`src/rtl/stream_fifo.sv`:
```
// ---------------------------------------------------------------------------
// stream_fifo
//   Registered-output valid/ready stream FIFO. It absorbs the output of the
//   upstream delay stage and decouples it from the consumer. Both handshake
//   flags are plain registers, so ready_o never depends combinationally on
//   ready_i or valid_i. In steady state it moves one word per cycle.
//
// Parameters
//   width_p : data word width in bits (>=1)
//   depth_p : number of storage entries (power of two, >=2)
//
// Ports
//   clk_i    : clock, rising-edge active
//   reset_ni : asynchronous active-low reset, released synchronously
//   data_i   : write data from upstream
//   valid_i  : upstream presents a word on data_i
//   ready_o  : FIFO accepts a word this cycle (registered)
//   valid_o  : data_o holds a valid word (registered)
//   data_o   : head-of-FIFO word, read from storage registers only
//   ready_i  : downstream accepts data_o this cycle
//
// Optional build macro STREAM_FIFO_COUNT_EN adds:
//   count_o  : registered occupancy, 0..depth_p
//   hwm_o    : highest occupancy seen since reset
// ---------------------------------------------------------------------------
module stream_fifo #(
    parameter int width_p = 8,
    parameter int depth_p = 8
) (
    input  logic               clk_i,
    input  logic               reset_ni,
    input  logic [width_p-1:0] data_i,
    input  logic               valid_i,
    output logic               ready_o,
    output logic               valid_o,
    output logic [width_p-1:0] data_o,
    input  logic               ready_i
`ifdef STREAM_FIFO_COUNT_EN
    ,
    output logic [$clog2(depth_p):0] count_o,
    output logic [$clog2(depth_p):0] hwm_o
`endif
);

    localparam int AW = $clog2(depth_p);
    localparam int PW = AW + 1;
    localparam logic [PW-1:0] FULL_CNT = PW'(depth_p);

    // Pointers carry one extra wrap bit so that full (difference depth_p)
    // and empty (difference 0) are distinguishable without a flag.
    logic [PW-1:0]      wr_ptr, rd_ptr;
    logic [PW-1:0]      wr_ptr_next, rd_ptr_next;
    logic [PW-1:0]      count_next;
    logic               push, pop;
    logic [width_p-1:0] mem [depth_p];

    assign push = valid_i & ready_o;
    assign pop  = valid_o & ready_i;

    always_comb begin
        wr_ptr_next = wr_ptr + PW'(push);
        rd_ptr_next = rd_ptr + PW'(pop);
        count_next  = wr_ptr_next - rd_ptr_next;
    end

    // ready_o resets to 0 and rises on the first edge after release, because
    // count_next is 0 there and so differs from FULL_CNT.
    always_ff @(posedge clk_i or negedge reset_ni) begin
        if (!reset_ni) begin
            wr_ptr  <= '0;
            rd_ptr  <= '0;
            ready_o <= 1'b0;
            valid_o <= 1'b0;
        end else begin
            wr_ptr  <= wr_ptr_next;
            rd_ptr  <= rd_ptr_next;
            ready_o <= (count_next != FULL_CNT);
            valid_o <= (count_next != '0);
        end
    end

    // Storage is data only: no reset, written at the write index on push.
    always_ff @(posedge clk_i) begin
        if (push) begin
            mem[wr_ptr[AW-1:0]] <= data_i;
        end
    end

    // Head word comes from storage only; there is no bypass from data_i.
    assign data_o = mem[rd_ptr[AW-1:0]];

`ifdef STREAM_FIFO_COUNT_EN
    function automatic logic [PW-1:0] max_cnt(input logic [PW-1:0] a,
                                              input logic [PW-1:0] b);
        return (a > b) ? a : b;
    endfunction

    // Occupancy never exceeds depth_p, so the high-water mark saturates there
    // without any explicit clamp.
    always_ff @(posedge clk_i or negedge reset_ni) begin
        if (!reset_ni) begin
            count_o <= '0;
            hwm_o   <= '0;
        end else begin
            count_o <= count_next;
            hwm_o   <= max_cnt(hwm_o, count_next);
        end
    end
`endif

endmodule

```
`config.mk`:
```
export PLATFORM = ihp-sg13g2
export DESIGN_NAME = stream_fifo
export DESIGN_NICKNAME = d
export VERILOG_FILES = /design/src/rtl/stream_fifo.sv
export SDC_FILE = /design/constraint.sdc
export NUM_CORES = 1
export LEC_CHECK = 0
export BUFFER_PORTS_ARGS = -buffer_cell sg13g2_buf_4
export CAP_MARGIN = 20
export CORE_MARGIN = 35
export CORE_UTILIZATION = 40
export DETAILED_ROUTE_END_ITERATION = 10
export GPL_ROUTABILITY_DRIVEN = 0
export PLACE_DENSITY_LB_ADDON = 0.2
export SYNTH_ARGS = -nofsm -noshare
export SYNTH_HDL_FRONTEND = slang
export SYNTH_SLANG_ARGS = --single-unit
```
`constraint.sdc`:
```
create_clock -name clk_i -period 2.35 [get_ports clk_i]
set_input_delay 0.3525 -clock clk_i [delete_from_list [all_inputs] [get_ports clk_i]]
set_output_delay 0.3525 -clock clk_i [all_outputs]
set_load 0.02 [all_outputs]
```
`ihp-sg13g2_excerpts/config.mk`:
```
# From ihp-sg13g2/config.mk (excerpt)
# A value set with ?= is a default, which the design's own settings replace.
export DONT_USE_CELLS += \
sg13g2_lgcp_1 \
sg13g2_sighold \
sg13g2_slgcp_1 \
sg13g2_dfrbp_2
export CORE_MARGIN ?= 17.5
export PLACE_DENSITY ?= 0.65
export MIN_ROUTING_LAYER    ?= Metal2
export MAX_ROUTING_LAYER    ?= Metal5
```
`ihp-sg13g2_excerpts/tech.lef`:
```
# From ihp-sg13g2/lef/sg13g2_tech.lef (excerpt)
LAYER Metal1
  TYPE ROUTING ;
  DIRECTION HORIZONTAL ;
  PITCH 0.42 ;
  WIDTH 0.16 ;
END Metal1
LAYER Metal2
  TYPE ROUTING ;
  DIRECTION VERTICAL ;
  PITCH 0.48 ;
  WIDTH 0.20 ;
END Metal2
LAYER Metal3
  TYPE ROUTING ;
  DIRECTION HORIZONTAL ;
  PITCH 0.42 ;
  WIDTH 0.20 ;
END Metal3
LAYER Metal4
  TYPE ROUTING ;
  DIRECTION VERTICAL ;
  PITCH 0.48 ;
  WIDTH 0.20 ;
END Metal4
LAYER Metal5
  TYPE ROUTING ;
  DIRECTION HORIZONTAL ;
  PITCH 0.42 ;
  WIDTH 0.20 ;
END Metal5
# From ihp-sg13g2/lef/sg13g2_stdcell.lef (excerpt)
SITE CoreSite
  CLASS CORE ;
  SIZE 0.48 BY 3.78 ;
END CoreSite
```
`ihp-sg13g2_excerpts/setRC.tcl`:
```
# From ihp-sg13g2/setRC.tcl (excerpt)
# Resistance in kohm and capacitance in pF, per um of wire. Final timing uses extracted values instead.
set_layer_rc -layer Metal2 -resistance 2.53519E-03 -capacitance 1.69121E-04
set_layer_rc -layer Metal3 -resistance 1.54329E-03 -capacitance 1.82832E-04
set_layer_rc -layer Metal4 -resistance 6.31424E-04 -capacitance 1.66454E-04
set_layer_rc -layer Metal5 -resistance 6.84051E-04 -capacitance 8.57431E-05
set_wire_rc -signal -resistance 2.07259E-03 -capacitance 1.73072E-04
set_wire_rc -clock -resistance 2.48603E-03 -capacitance 1.44812E-04
```
`ihp-sg13g2_excerpts/cells.lib`:
```
/* An excerpt, not the whole library; the values are those that the flow read. It holds, for a
   selection of cell families, the type with the most total area after synthesis (run 1). Some cells
   of the worst setup path after layout (run 1) are included. Some of that path's arcs have their
   delay table, in full. Where several tables fit an arc's edges, the slowest sets its delay; tables
   that set no delay on this path are left out. Further tables are examples, with their first few
   index points only. Everything else is left out. */
/* ihp-sg13g2/lib/sg13g2_stdcell_typ_1p20V_25C.lib */
library (sg13g2_stdcell_typ_1p20V_25C) {
  delay_model : table_lookup;
  capacitive_load_unit (1,pf);
  leakage_power_unit : "1pW";
  time_unit : "1ns";
  voltage_unit : "1V";
  nom_temperature : 25;
  nom_voltage : 1.2;
  operating_conditions (sg13g2_stdcell_typ_1p20V_25C) {
    process : 1;
    temperature : 25;
    voltage : 1.2;
  }
  power_lut_template (POWER_7x7ds1) {
    variable_1 : input_transition_time;
    variable_2 : total_output_net_capacitance;
  }
  lu_table_template (TIMING_DELAY_7x7ds1) {
    variable_1 : input_net_transition;
    variable_2 : total_output_net_capacitance;
  }
  power_lut_template (passive_POWER_7x1ds1) {
    variable_1 : input_transition_time;
  }
  cell (sg13g2_buf_1) {
    area : 7.2576;
    pin (X) {
      direction : "output";
      function : "A";
      timing () {
        related_pin : "A";
        timing_sense : positive_unate;
        timing_type : combinational;
        cell_rise (TIMING_DELAY_7x7ds1) {
          index_1 ("0.0186, 0.0966, 0.174, 0.3294, 0.6408, 1.263, 2.5074");
          index_2 ("0.001, 0.0234, 0.039, 0.0648, 0.108, 0.18, 0.3");
          values ( \
            "0.0497009, 0.115315, 0.158891, 0.230819, 0.350969, 0.551218, 0.884669", \
            "0.0829743, 0.149228, 0.192875, 0.26469, 0.385024, 0.585176, 0.91895", \
            "0.103788, 0.170779, 0.214343, 0.286279, 0.406452, 0.606907, 0.940268", \
            "0.132908, 0.202704, 0.246186, 0.317797, 0.437829, 0.63809, 0.971759", \
            "0.172056, 0.249008, 0.292117, 0.363637, 0.483223, 0.683356, 1.01661", \
            "0.224761, 0.315172, 0.358203, 0.429152, 0.5489, 0.747993, 1.08054", \
            "0.295565, 0.406667, 0.45348, 0.525325, 0.64542, 0.845755, 1.1786" \
          );
        }
      }
    }
    pin (A) {
      direction : "input";
      capacitance : 0.00226339;
    }
  }
  cell (sg13g2_dfrbpq_1) {
    area : 48.9888;
    cell_leakage_power : 510.516;
    pin (Q) {
      direction : "output";
      function : "IQ";
    }
    pin (CLK) {
      direction : "input";
      capacitance : 0.00276968;
      internal_power () {
        rise_power (passive_POWER_7x1ds1) {
          index_1 ("0.0186, 0.0966, 0.174");
          values ( \
            "0.0110468, 0.0106605, 0.0106869" \
          );
        }
      }
    }
    pin (D) {
      direction : "input";
      capacitance : 0.00141962;
    }
    pin (RESET_B) {
      direction : "input";
      capacitance : 0.00508666;
    }
    ff (IQ,IQN) {
      clear : "RESET_B'";
      clocked_on : "CLK";
      next_state : "D";
    }
  }
  cell (sg13g2_mux2_1) {
    area : 18.144;
    cell_leakage_power : 246.339;
    pin (X) {
      direction : "output";
      function : "(!S*A0)+(S*A1)";
      internal_power () {
        related_pin : "S";
        rise_power (POWER_7x7ds1) {
          index_1 ("0.0186, 0.0966, 0.174");
          index_2 ("0.001, 0.0234, 0.039");
          values ( \
            "0.00907677, 0.00945737, 0.00948487", \
            "0.00898543, 0.00934673, 0.00940513", \
            "0.00895423, 0.00924473, 0.00930633" \
          );
        }
      }
    }
    pin (A0) {
      direction : "input";
      capacitance : 0.00278055;
    }
    pin (A1) {
      direction : "input";
      capacitance : 0.00288461;
    }
    pin (S) {
      direction : "input";
      capacitance : 0.00505031;
    }
  }
  cell (sg13g2_mux4_1) {
    area : 38.1024;
    pin (X) {
      direction : "output";
      function : "(A0*(!S0*!S1))+(A1*(S0*!S1))+(A2*(!S0*S1))+(A3*(S0*S1))";
      timing () {
        related_pin : "S0";
        timing_sense : negative_unate;
        timing_type : combinational;
        when : "(A2 * !A3 * S1)";
        cell_fall (TIMING_DELAY_7x7ds1) {
          index_1 ("0.0186, 0.0966, 0.174, 0.3294, 0.6408, 1.263, 2.5074");
          index_2 ("0.001, 0.0234, 0.039, 0.0648, 0.108, 0.18, 0.3");
          values ( \
            "0.194835, 0.275779, 0.316005, 0.376246, 0.473544, 0.633285, 0.898353", \
            "0.234428, 0.315231, 0.355565, 0.416041, 0.513167, 0.672991, 0.938279", \
            "0.259685, 0.3404, 0.380296, 0.440952, 0.538142, 0.697789, 0.963171", \
            "0.296848, 0.377372, 0.417106, 0.477745, 0.574825, 0.734406, 0.999884", \
            "0.352369, 0.433161, 0.472763, 0.533236, 0.630368, 0.789764, 1.05485", \
            "0.432988, 0.514317, 0.554269, 0.61458, 0.711835, 0.871289, 1.13639", \
            "0.545097, 0.628162, 0.66899, 0.729649, 0.827378, 0.987331, 1.25271" \
          );
        }
      }
    }
    pin (A0) {
      direction : "input";
      capacitance : 0.0027824;
    }
    pin (A1) {
      direction : "input";
      capacitance : 0.00275974;
    }
    pin (A2) {
      direction : "input";
      capacitance : 0.00278105;
    }
    pin (A3) {
      direction : "input";
      capacitance : 0.00284281;
    }
    pin (S0) {
      direction : "input";
      capacitance : 0.00824878;
    }
    pin (S1) {
      direction : "input";
      capacitance : 0.00501805;
    }
  }
  cell (sg13g2_xnor2_1) {
    area : 14.5152;
    cell_leakage_power : 194.767;
    pin (Y) {
      direction : "output";
      function : "!(A^B)";
    }
    pin (A) {
      direction : "input";
      capacitance : 0.00562179;
    }
    pin (B) {
      direction : "input";
      capacitance : 0.00508831;
    }
  }
}
```
### After elaboration in Yosys (flattened, before gate mapping)

Memories as Yosys holds them, arrays and structs flattened.
Index checks and enable logic that the tools add are counted.

* bits in registers: 10
* bits in writable memories: 64
* input bits: 12
* output and inout bits: 10
* logic and storage cells: 14
* memories: 1

* add/sub/neg operators: 3
* equal/unequal tests: 1
* mux-type cells: 2
* bitwise gates (word level): 2
* reduce and logical (&&, ||, !) cells: 1

Memory list
* mem: words 8, width 8, read ports 1, clocked after memory_dff 0, wr ports 1, line 55 `logic [width_p-1:0] mem [depth_p];`

Operator list (number)
* adder 4 x 1 -> 4 bit: 2
* inequality test 4 bit (second input constant): 1
* nonzero test 4 bit: 1
* subtractor 4 bit: 1
* AND 1 bit: 2
* 2-to-1 mux 1 bit: 2

### Logic depth before layout (Yosys ltp)

Gate-level depths: netlist (run 1).

* depth in word-level cells: 4
* gate-level depth with buffers: 8
* mapped depth without buffers: 6

### Least setup slack after synthesis (run 1)

OpenSTA, ideal clock, no wires.

* path kind: register to output
* start: register rd_ptr[0]
* end: output data_o[0]
* arrival time: 0.969 ns
* required time: 1.997 ns
* setup slack: 1.028 ns
* stages on the path, launching flop included: 5
* buffers on the path: 2
* path through: dfrbpq_1 -> buf_1 -> buf_1 -> mux4_1 -> mux2_1

* word-level cells in the longest chain between the ends: 1

Ends and longest elaborated chain
* from (decl): line 51 `logic [PW-1:0] wr_ptr, rd_ptr;`
* from (signal assigned): line 76 `rd_ptr <= rd_ptr_next;`
* memory (8 x 8 bit)
* to (decl): line 36 `output logic [width_p-1:0] data_o,`

No other way between the ends.

### Worst setup path after layout (run 1)

* start: register rd_ptr[2]
* end: output data_o[3]

Same word-level chain as after synthesis.

### Cells and area after synthesis (run 1), for the excerpt's cell types

Cells by type
* dfrbpq_1: number 74, total area 3625.2 sq um
* mux2_1: number 72, total area 1306.4 sq um
* mux4_1: number 16, total area 609.6 sq um
* xnor2_1: number 10, total area 145.2 sq um
* buf_1: number 5, total area 36.3 sq um
* other types (21): number 56, total area 604.2 sq um
* total: number 233, total area 6326.8 sq um

### Worst setup path after layout (run 1), arc by arc

With extracted wires. A load is pins plus wire; the timer also models wire resistance, so a delay can differ from the table's value at that load.

* path kind: register to output
* clock arrival at the launching flip-flop: 0.3297 ns

Arcs
* dfrbpq_1: arc CLK->Q, edge in and out rise->rise, input wire delay 0.0000 ns, input transition 0.0323 ns, load capacitance 0.0330 pF, arc delay 0.2547 ns, output arrival 0.5844 ns
* buf_1: arc A->X, edge in and out rise->rise, input wire delay 0.0002 ns, input transition 0.1392 ns, load capacitance 0.1080 pF, arc delay 0.3956 ns, output arrival 0.9802 ns
* mux4_1: arc S0->X, edge in and out rise->fall, input wire delay 0.0005 ns, input transition 0.4408 ns, load capacitance 0.0071 pF, arc delay 0.3385 ns, output arrival 1.3193 ns
* mux2_1: arc A1->X, edge in and out fall->fall, input wire delay 0.0001 ns, input transition 0.0575 ns, load capacitance 0.0077 pF, arc delay 0.1352 ns, output arrival 1.4546 ns
* buf_4: arc A->X, edge in and out fall->fall, input wire delay 0.0001 ns, input transition 0.0474 ns, load capacitance 0.0248 pF, arc delay 0.0925 ns, output arrival 1.5472 ns

* arrival time: 1.5478 ns
* required time: 1.9975 ns
* setup slack: 0.4497 ns

==> implementation parameters, run 1 <==
Parameter                              Value

Clocking
  CTS tree    done
  Cts bufs inserted    17
  Number of sinks driven by the clock tree    74
  Post-CTS Setup Bufs    0
  Max clock buf depth    2
  H-tree level count    4
  Number of cells upsized or downsized after cts    0
  Root buffer cell    sg13g2_buf_4
  Insertion delay of the later-clocked pin in the worst-skew pair    between 0.3 and 0.4 ns
  Hold-fix buffers at CTS    0
  Clock slew at reported path FFs    about 0.030 ns

Timing
  Time the final worst path needs with I/O delays and setup    roughly 1.9 ns
  Setup violators final    0
  Final setup skew    0.00296 ns
  Worst slew margin    74.6%
  Number of max-fanout violations in the final report    1
  RSZ-0062 raised after global routing    false
  Number of slew-limit violations in the final report    0
  Total negative slack for setup checks    0 ns
  Maximum frequency from static timing analysis    0.526 GHz
  Worst-case setup margin in the final layout    about 0.45 ns
  Final cycle utilization of the critical path    80.9%
  Final number of hold-violating endpoints    0
  Slew at the pin closest to its max-slew limit    0.638 ns

Worst setup path
  Max stage delay on crit path    0.40 ns
  Cell type group with the largest total delay on the critical path    buffers and inverters
  Reg2reg setup slack    0.94 ns
  WP buf/inv    2
  Critical-path cell list    buf_1 > mux4_1 > mux2_1 > buf_4
  R2r endpoint    mem[2][1]$_DFFE_PP_
  Worst reg2reg startpoint    wr_ptr[1]$_DFF_PN0_
  Arrival @ worst endpoint    approximately 1.6 ns
  Slowest CP cell    sg13g2_buf_1
  Crit end category    output pin
  Worst reg-to-reg path cell count    4
  Critical path launch point type    flip-flop
  Category of the most critical setup path    reg2out
  Largest fanout of any net on the critical path    8
  Crit path required time    roughly 2.0 ns

GRT
  Pin count of the biggest net entering global routing    17
  GRT Total Usage    3.68%
  Number of global-route vias before repair    2219
  Antenna violations before repair    0
  Wire length of the first global-routing pass    15.5 mm
  Total congestion overflow    0

Die
  Height of the die    196 um
  DIE AREA    around 38000 um^2
  Number of tapcells    0
  Core area    15200 um^2
  Std cell rows    32
  Boundary pin count    22
  Initial core utilization    about two fifths
  Horiz. Die Dim    196 um

Power
  Clock share of power    about 16%
  Net switching component of the power    around 1200 uW
  Relative contribution of sequential cells to total power    52.3%
  Leakage power total    about 0.53 uW
  Peak supply drop    11.3 mV
  Logic gate share of total power    31.6%
  Internal power    slightly above 4000 uW
  Switching portion of total power    23.1%
  Total chip power    5340 uW
  Power density over the cells    717 nW/um^2

Yosys
  Leading cell type by number of instances after synthesis    sg13g2_dfrbpq_1
  Seq cells post-synth    74
  Proportion of synthesized area in mux cells    30.3%
  Post-synthesis share of cell area spent on xor and xnor gates    3.21%
  Register area share after synthesis    57.3%
  Area of the mapped netlist    6330 um^2
  Distinct cell type count after synthesis    26
  Portion of synthesized cell area occupied by the leading cell type    a little under three fifths
  Most frequent cells after synthesis    74 x sg13g2_dfrbpq_1, 72 x sg13g2_mux2_1, 16 x sg13g2_mux4_1
  Gate count of the mapped netlist    233
  Largest family of logic cells by synthesized area    multiplexers
  Post-synthesis share of cell area spent on and, or, nand and nor gates    ~5.4%
  Fraction of the mapped netlist area in compound gates    under 10%
  Cell taking the most area after synthesis    sg13g2_dfrbpq_1
  Mean area per synthesized cell    ~27 um^2
  Primary flip-flop cell chosen by synthesis mapping    sg13g2_dfrbpq_1
  Yosys warns    1
  Cell types occupying the most area after synthesis    sg13g2_dfrbpq_1 57%, sg13g2_mux2_1 21%, sg13g2_mux4_1 9.6%, sg13g2_xnor2_1 2.3%, sg13g2_buf_8 1.1%

Route
  Total via count after detailed routing    1961
  DRC errors left    0
  Residual antenna-violating net count after detailed routing    0
  Routed len/inst    slightly below 30 um
  Total wirelength of the detailed-routed design    10.0 mm
  Number of detailed-routing iterations run before antenna repair    4
  Number of vias per cell    5.80
  Detailed Route Iter0 Violations    44

Layout
  Register area    3630 um^2
  Multi-input gate area    2530 um^2
  Number of filler instances in the final layout    a little over 800
  Proportion of layout cells with a drive suffix above 1    a little over an eighth
  Final Net Count    roughly 350
  Design Area, Final    7440 um^2
  Area added between synthesis and finish    17.7%
  Antenna Cells    0

Placed design
  Placed standard-cell area    7020 um^2
  Sum of net half-perimeters after detailed placement    6.94 mm
  Input/output buffers    21
  Pre-CTS setup slack    0.768 ns

Hold path
  Type of the worst min-delay path    in2async

Status
  Result of the run    finished with violations
  Violated checks    max-fanout violations

Job
  Max Cap Viol    0
-- how the worst max path moves through the flow --
stage,startpoint,end,slack (ns),cells after the start
after floorplan,rd_ptr[0]$_DFF_PN0_,data_o[0],1.03,4
after global placement,valid_i,mem[4][4]$_DFFE_PP_,0.74,4
after detailed placement,rd_ptr[2]$_DFF_PN0_,data_o[4],0.77,4
after CTS,rd_ptr[2]$_DFF_PN0_,data_o[4],0.40,4
after global routing,rd_ptr[2]$_DFF_PN0_,data_o[3],0.32,4
final,rd_ptr[2]$_DFF_PN0_,data_o[3],0.45,4
-- metal layers --
metal / track usage, % / vias up / wire, um
Metal5: 0 / - / 0
Metal1: - / 1083 / -
Metal2: 8.79 / 868 / 5310
Metal4: 0 / 0 / 51
Metal3: 6.20 / 10 / 4650
-- per-stage QoR --
stage / hold WS, ns / util [%] / instances
floorplan: 0.299 / - / 296
global placement: 0.308 / 46.3 / 315
detailed placement: 0.310 / 46.3 / 315
CTS: 0.194 / 49.1 / 338
global route: 0.174 / 49.1 / 338
finish: 0.207 / 49.1 / 338
-- sequential cells by signal (all words and copies together), names as in the netlist --
signal and count:
ready_o 1, mem 64, valid_o 1, rd_ptr 4
wr_ptr 4
-- layout by cell type, fill, tap and decap left out, drive strengths merged --
cell and count:
a21oi 4, and2 2, buf 47, dfrbpq 74, inv 12, mux2 72
mux4 16, nand2 6, nand2b 1, nand3 5, nand4 5, nor2 2
nor3 5, nor4 4, o21ai 3, or2 1, or3 1, tiehi 64
xnor2 10, xor2 4
-- final cells by class --
class | count | area share (%)
Clock buffer | 17 | 5.26
Clock inverter | 6 | 0.439
Inverter | 6 | 0.439
Multi-Input combinational cell | 141 | 34.0
Sequential cell | 74 | 48.7
Tie cell | 64 | 6.24
Timing Repair Buffer | 30 | 4.97
-- cell families after synthesis --
logic type | count (synthesis)
xor+xnor | 14
simple gates | 32
flops | 74
other cells | 1
mux | 88
compound gates | 7
buf+inv | 17
-- power by group through the flow --
stage               sequential, uW  clock [uW]  combinational, uW
floorplan                     2700           0               1340
global route                  2850         923               1840
finish                        2790         857               1690
detailed placement            2820           0               1720
global placement              2810           0               1710
CTS                           2800         876               1730
(Power assumes the default switching activity.)
==> run 2, diff against run 1 <==
--- a/config.mk
+++ b/config.mk
@@ -5,6 +5,7 @@
 export SDC_FILE = /design/constraint.sdc
 export NUM_CORES = 1
 export LEC_CHECK = 0
+export ABC_AREA = 1
 export BUFFER_PORTS_ARGS = -buffer_cell sg13g2_buf_4
 export CAP_MARGIN = 20
 export CORE_MARGIN = 35
==> constraint.sdc (replaced) <==
create_clock -name clk_i -period 1.8 [get_ports clk_i]
set_input_delay 0.27 -clock clk_i [delete_from_list [all_inputs] [get_ports clk_i]]
set_output_delay 0.27 -clock clk_i [all_outputs]
set_load 0.02 [all_outputs]
==> run 2 against run 1 <==
Net effect: the flow still finishes with violations (max-fanout violations); largest cell class unchanged; first-iteration DRC count increased to 3.0 times the previous value; critical path depth increased by 3; cell count increased by 56%.
==> implementation parameters, run 2 <==
Parameter                              Value

Timing
  Final setup skew    0.00476 ns (+0.00180 ns)
  Setup violators final    0 (unchanged)
  Number of max-fanout violations in the final report    1 (unchanged)
  Maximum frequency from static timing analysis    0.603 GHz
  Worst-case hold slack    0.112 ns (-0.0955 ns)
  Final number of hold-violating endpoints    0 (unchanged)
  Time the final worst path needs with I/O delays and setup    1.66 ns
  RSZ-0062 raised after global routing    false
  Number of slew-limit violations in the final report    0 (unchanged)
  Slew at the pin closest to its max-slew limit    0.226 ns (-0.411 ns)
  Total negative slack for setup checks    0 ns (unchanged)
  Final cycle utilization of the critical path    92.1%
  Worst slew margin    91.0% (+16 points)

Yosys
  Proportion of synthesized area in mux cells    2.27% (-28 points)
  Primary flip-flop cell chosen by synthesis mapping    sg13g2_dfrbpq_1
  Yosys warns    1 (unchanged)
  Post-synthesis share of cell area spent on and, or, nand and nor gates    16.3% (+11 points)
  Fraction of the mapped netlist area in compound gates    18.1% (+17 points)
  Largest family of logic cells by synthesized area    compound AO/OA/AOI/OAI gates
  Post-synthesis share of cell area spent on xor and xnor gates    1.36% (-1.9 points)
  Distinct cell type count after synthesis    18 (-31%)
  Register area share after synthesis    56.6% (-0.73 points)
  Mean area per synthesized cell    15.7 um^2 (-42%)
  Portion of synthesized cell area occupied by the leading cell type    56.6% (-0.73 points)
  Seq cells post-synth    74 (unchanged)
  Gate count of the mapped netlist    407 (+75%)
  Area of the mapped netlist    6410 um^2 (+1.3%)
  Cell types occupying the most area after synthesis    sg13g2_dfrbpq_1 57%, sg13g2_o21ai_1 16%, sg13g2_nand2_1 10%, sg13g2_inv_1 3.0%, sg13g2_nor2_1 2.5%
  Most frequent cells after synthesis    112 x sg13g2_o21ai_1, 89 x sg13g2_nand2_1, 74 x sg13g2_dfrbpq_1
  Leading cell type by number of instances after synthesis    sg13g2_o21ai_1
  Cell taking the most area after synthesis    sg13g2_dfrbpq_1

GRT
  Antenna violations before repair    0 (unchanged)
  Wire length of the first global-routing pass    18.8 mm (+21%)
  Total congestion overflow    0 (unchanged)
  Pin count of the biggest net entering global routing    17 (unchanged)
  Number of global-route vias before repair    2945 (+33%)
  GRT Total Usage    4.22% (+0.54 points)

Route
  Routed len/inst    22.2 um (-25%)
  Total wirelength of the detailed-routed design    11.7 mm (+17%)
  Residual antenna-violating net count after detailed routing    0 (unchanged)
  Metal2 Wirelength    6.11 mm (+15%)
  Number of detailed-routing iterations run before antenna repair    4 (unchanged)
  DRC errors left    0 (unchanged)
  Total via count after detailed routing    2981 (+52%)
  Routed wl Metal4    233 um (+360%)
  WL Metal3    5.34 mm (+15%)
  Detailed Route Iter0 Violations    134 (+200%)
  Number of vias per cell    5.65 (-2.7%)

Layout
  Final Net Count    536 (+55%)
  Highest-count cells in the layout ignoring fill and taps    112 x sg13g2_o21ai_1, 89 x sg13g2_nand2_1, 74 x sg13g2_dfrbpq_1, 64 x sg13g2_tiehi, 41 x sg13g2_inv_1
  Area added between synthesis and finish    20.2%
  Max reg flops    64 (unchanged)
  Proportion of layout cells with a drive suffix above 1    9.09% (-4.2 points)
  Most common cell after layout, fill and taps aside    sg13g2_o21ai_1
  Antenna Cells    0 (unchanged)

Clocking
  Insertion delay of the later-clocked pin in the worst-skew pair    0.34 ns (about the same)
  Post-CTS Setup Bufs    0 (unchanged)
  Cts bufs inserted    17 (unchanged)
  Clock slew at reported path FFs    0.03 ns (about the same)
  Max clock buf depth    2 (unchanged)
  Number of sinks driven by the clock tree    74 (unchanged)
  H-tree level count    4 (unchanged)
  CTS tree    done
  Root buffer cell    sg13g2_buf_4

Worst setup path
  Reg2reg setup slack    0.54 ns (-0.40 ns)
  Critical path launch point type    flip-flop
  Arrival @ worst endpoint    1.39 ns (-0.16 ns)
  Worst reg2reg startpoint    rd_ptr[1]$_DFF_PN0_
  Max stage delay on crit path    0.17 ns (-0.23 ns)
  Critical-path cell list    inv_1 > buf_4 > buf_2 > o21ai_1 > o21ai_1 > mux2_1 > buf_4
  Slowest CP cell    sg13g2_dfrbpq_1
  Launching element of the worst setup path    rd_ptr[2]$_DFF_PN0_
  Crit end category    output pin
  Category of the most critical setup path    reg2out
  Crit path required time    1.53 ns (-0.47 ns)
  Largest fanout of any net on the critical path    8 (unchanged)

Hold path
  Type of the worst min-delay path    in2async

Power
  Peak supply drop    9.05 mV (-20%)
  Leakage power total    0.509 uW (-4.3%)
  Power density over the cells    880 nW/um^2 (+23%)

Die
  Core area    15300 um^2 (+0.77%)
  Boundary pin count    22 (unchanged)
  Std cell rows    32 (unchanged)
  Height of the die    197 um (+0.41%)
  DIE AREA    38600 um^2 (+0.83%)
  Number of tapcells    0 (unchanged)
  Initial core utilization    42.0% (+0.22 points)
  Horiz. Die Dim    197 um (+0.41%)

Placed design
  Input/output buffers    21 (unchanged)
  Sum of net half-perimeters after detailed placement    9.00 mm (+30%)

Job
  Max Cap Viol    0 (unchanged)

Status
  Violated checks    max-fanout violations
  Result of the run    finished with violations
run 2: cell types whose count changed after synthesis, sizes merged, moves of 4 or more:
cell / delta
xor2: -4
mux4: -16
nor4: -4
o21ai: +109
nand3: +9
nand4: -5
buf: +9
xnor2: -4
nor2: +23
nand2: +84
a21oi: +12
inv: +29
mux2: -64
run 2: cells by family (layout without fill, tap and decap cells):
| group | count (synthesis) | count (layout) |
|---|---|---|
| simple gates | 135 | 135 |
| mux | 8 | 8 |
| buf+inv | 55 | 113 |
| other cells | 1 | 64 |
| compound gates | 128 | 128 |
| xor+xnor | 6 | 6 |
| flops | 74 | 74 |
run 2: layer usage:
layer   share of wire [%]  GRT usage (%)  up-vias
Metal4                2.0              0        2
Metal2                 52           9.84     1362
Metal5               0.12              0        -
Metal3                 46           7.30       42
Metal1                  -              -     1575
run 2: layout make-up:
class                      count  area, um^2
fill                         903        7560
sequential                    74        3630
multi-input combinational    277        2440
timing repair buffer          55         564
tie                           64         464
clock buffer                  17         392
inverter                      35         191
clock inverter                 6        32.7
run 2: repair_timing:
item,4_1_cts,5_1_grt
gates resized for setup,0,4
hold buffers,0,0
endpoints found under the setup margin,0,4
run 2: final timing paths:
path / endpoint / depth (start not counted)
worst max register to register: ready_o$_DFF_PN0_ / 7
worst min register to register: mem[1][4]$_DFFE_PP_ / 2
worst max-delay path: data_o[4] / 7
worst min-delay path: ready_o$_DFF_PN0_ / 1
min in group clk_i: rd_ptr[0]$_DFF_PN0_ / 3
max in group asynchronous: rd_ptr[1]$_DFF_PN0_ / 2
run 2: through the flow:
step / util (%) / setup slack (ns) / instance area (um^2) / power (uW) / cells
final: 50.5 / 0.143 / 7710 / 6780 / 528
after global routing: 50.5 / 0.0162 / 7710 / 7210 / 528
after CTS: 50.4 / 0.0700 / 7690 / 6820 / 528
after detailed placement: 47.6 / 0.450 / 7270 / 5690 / 505
after global placement: 47.6 / 0.483 / 7270 / 5630 / 505
after floorplan: - / 0.671 / 6870 / 4910 / 470
run 2: where the power goes:
group	total (uW)	switching, uW	internal, uW
Sequential	3490	265	3220
Combinational	2170	1270	903
Clock	1120	439	679
Total	6780	1970	4800
run 2: worst max-delay path: cells and delay by family (launching register included):
family	cells	cell delay, ns
buffers and inverters	4	0.55
multiplexers	1	0.15
flip-flops	1	0.17
AO/OA/AOI/OAI	2	0.18
==> run 3, diff against run 2 <==
--- a/config.mk
+++ b/config.mk
@@ -5,7 +5,6 @@
 export SDC_FILE = /design/constraint.sdc
 export NUM_CORES = 1
 export LEC_CHECK = 0
-export ABC_AREA = 1
 export BUFFER_PORTS_ARGS = -buffer_cell sg13g2_buf_4
 export CAP_MARGIN = 20
 export CORE_MARGIN = 35
==> run 3 against run 2 <==
Net effect: the run still ends with max-fanout violations unresolved; critical endpoint is now data_o[7]; cell area fell by 2.3%; first-iteration DRC count fell by 58%; clock power about the same; sequential cell count unchanged; combinational power increased by 3%; largest power group unchanged; setup slack improved by 0.038 ns; via count is 31% lower; highest routed layer is now Metal4; maximum frequency up 2.3%; cell count fell by 35%.
==> implementation parameters, run 3 (synthesized netlist as in run 1, its figures left out) <==
Parameter                              Value

Layout
  Number of filler instances in the final layout    830 (-8.1%)
  Layout Utilization    49.7% (-0.77 points)
  Design Area, Final    7530 um^2 (-2.3%)
  Multi-input gate area    2530 um^2 (+3.7%)
  Number of non-filler instances in the completed layout    345 (-35%)
  Max reg flops    64 (unchanged)
  Antenna Cells    0 (unchanged)
  Most common cell after layout, fill and taps aside    sg13g2_dfrbpq_1
  Proportion of layout cells with a drive suffix above 1    13.9% (+4.8 points)
  Highest-count cells in the layout ignoring fill and taps    74 x sg13g2_dfrbpq_1, 72 x sg13g2_mux2_1, 64 x sg13g2_tiehi, 22 x sg13g2_buf_4, 18 x sg13g2_buf_8
  Register area    3630 um^2 (unchanged)
  Area added between synthesis and finish    19.0%
  Final Net Count    353 (-34%)

Route
  Routed len/inst    29.3 um (+32%)
  Number of vias per cell    5.94 (+5.1%)
  Total wirelength of the detailed-routed design    10.1 mm (-14%)
  Residual antenna-violating net count after detailed routing    0 (unchanged)
  Total via count after detailed routing    2048 (-31%)
  DRC errors left    0 (unchanged)
  Detailed Route Iter0 Violations    56 (-58%)
  Number of detailed-routing iterations run before antenna repair    4 (unchanged)

Worst setup path
  Worst reg-to-reg path cell count    7 (unchanged)
  Reg2reg setup slack    0.51 ns (-0.03 ns)
  R2r endpoint    ready_o$_DFF_PN0_
  Category of the most critical setup path    reg2out
  Crit end category    output pin
  Critical path launch point type    flip-flop
  Worst reg2reg startpoint    rd_ptr[1]$_DFF_PN0_
  Largest fanout of any net on the critical path    8 (unchanged)
  Arrival @ worst endpoint    1.35 ns (-0.04 ns)
  Crit path required time    1.53 ns (about the same)

GRT
  Antenna violations before repair    0 (unchanged)
  GRT Total Usage    3.72% (-0.51 points)
  Wire length of the first global-routing pass    15.7 mm (-17%)
  Number of global-route vias before repair    2284 (-22%)
  Total congestion overflow    0 (unchanged)
  Pin count of the biggest net entering global routing    17 (unchanged)

Clocking
  Insertion delay of the later-clocked pin in the worst-skew pair    0.33 ns (about the same)
  Post-CTS Setup Bufs    0 (unchanged)
  Cts bufs inserted    17 (unchanged)
  Max clock buf depth    2 (unchanged)
  H-tree level count    4 (unchanged)
  CTS tree    done
  Root buffer cell    sg13g2_buf_4
  Number of sinks driven by the clock tree    74 (unchanged)
  Clock slew at reported path FFs    0.03 ns (about the same)
  Hold-fix buffers at CTS    0 (unchanged)
  Number of cells upsized or downsized after cts    0 (unchanged)

Timing
  Final setup skew    0.00382 ns (-0.000938 ns)
  Slew at the pin closest to its max-slew limit    0.470 ns (+0.243 ns)
  Setup violators final    0 (unchanged)
  Time the final worst path needs with I/O delays and setup    1.62 ns (-0.0378 ns)
  Total negative slack for setup checks    0 ns (unchanged)
  Final number of hold-violating endpoints    0 (unchanged)
  Final cycle utilization of the critical path    90.0% (-2.1 points)
  Worst slew margin    81.3% (-9.7 points)
  Number of slew-limit violations in the final report    0 (unchanged)
  Number of max-fanout violations in the final report    1 (unchanged)
  Maximum frequency from static timing analysis    0.618 GHz (+2.3%)
  RSZ-0062 raised after global routing    false

Power
  Peak supply drop    10.1 mV (+12%)
  Leakage power total    0.524 uW (+3.1%)
  Power density over the cells    931 nW/um^2 (+5.8%)
  Total chip power    7010 uW (+3.4%)

Job
  Max Cap Viol    0 (unchanged)

Die
  Height of the die    196 um (-0.41%)
  Boundary pin count    22 (unchanged)
  DIE AREA    38300 um^2 (-0.82%)
  Number of tapcells    0 (unchanged)
  Horiz. Die Dim    196 um (-0.41%)
  Initial core utilization    41.8% (-0.22 points)
  Std cell rows    32 (unchanged)
  Core area    15200 um^2 (-0.76%)

Hold path
  Type of the worst min-delay path    in2async

Placed design
  Sum of net half-perimeters after detailed placement    7.25 mm (-19%)
  Placed standard-cell area    7110 um^2 (-2.3%)
  Total placed cells including tap cells    322 (-36%)
  Input/output buffers    21 (unchanged)

Status
  Result of the run    finished with violations
  Violated checks    max-fanout violations
==> run 3: cell types whose count changed in the layout (fill, tap and decap cells not counted), sizes merged, moves of 18 or more <==
cell   previous run  this run
buf              72        54
inv              41        12
mux2              8        72
nand2            90         6
nor2             25         2
o21ai           112         3
==> run 3: layout make-up <==
class | count | area share (%)
clock buffers | 17 | 5.20
clock inverters | 6 | 0.434
inverters | 6 | 0.434
multi-input cells | 141 | 33.6
flip-flops and latches | 74 | 48.1
tie cells | 64 | 6.17
repair buffers | 37 | 6.05
==> run 3: worst max-delay path by stage <==
stage                                    from                   to  slack, ns  cells after the start
final                     rd_ptr[0]$_DFF_PN0_            data_o[7]       0.18                      5
after global routing      rd_ptr[0]$_DFF_PN0_            data_o[7]       0.04                      5
after CTS                 rd_ptr[0]$_DFF_PN0_            data_o[7]       0.13                      5
after detailed placement              valid_i  mem[5][2]$_DFFE_PP_       0.39                      5
after global placement                valid_i  mem[5][3]$_DFFE_PP_       0.37                      5
after floorplan           rd_ptr[0]$_DFF_PN0_            data_o[0]       0.56                      4
==> run 3: through the flow <==
| stage | worst slack [ns] | hold slack (ns) |
|---|---|---|
| finish | 0.181 | 0.140 |
| global route | 0.0365 | 0.115 |
| CTS | 0.132 | 0.128 |
| detailed placement | 0.392 | 0.310 |
| global placement | 0.375 | 0.309 |
| floorplan | 0.561 | 0.299 |
==> run 3: power breakdown <==
part / internal (uW) / switching [uW]
Clock: 679 / 432
Sequential: 3330 / 335
Combinational: 1370 / 856
Total: 5380 / 1620
==> run 3: critical path, stage by stage (launching register included) <==
cell and delay [ns]:
sg13g2_dfrbpq_1 0.26, sg13g2_buf_1 0.24, sg13g2_buf_1 0.15, sg13g2_mux4_1 0.15
sg13g2_mux2_1 0.12, sg13g2_buf_4 0.09
==> run 3: layer usage <==
layer / up-vias / wire length, um / GRT usage, %
Metal5: - / 0 / 0
Metal4: 0 / 223 / 0
Metal3: 31 / 4580 / 6.06
Metal2: 921 / 5290 / 9.11
Metal1: 1096 / - / -
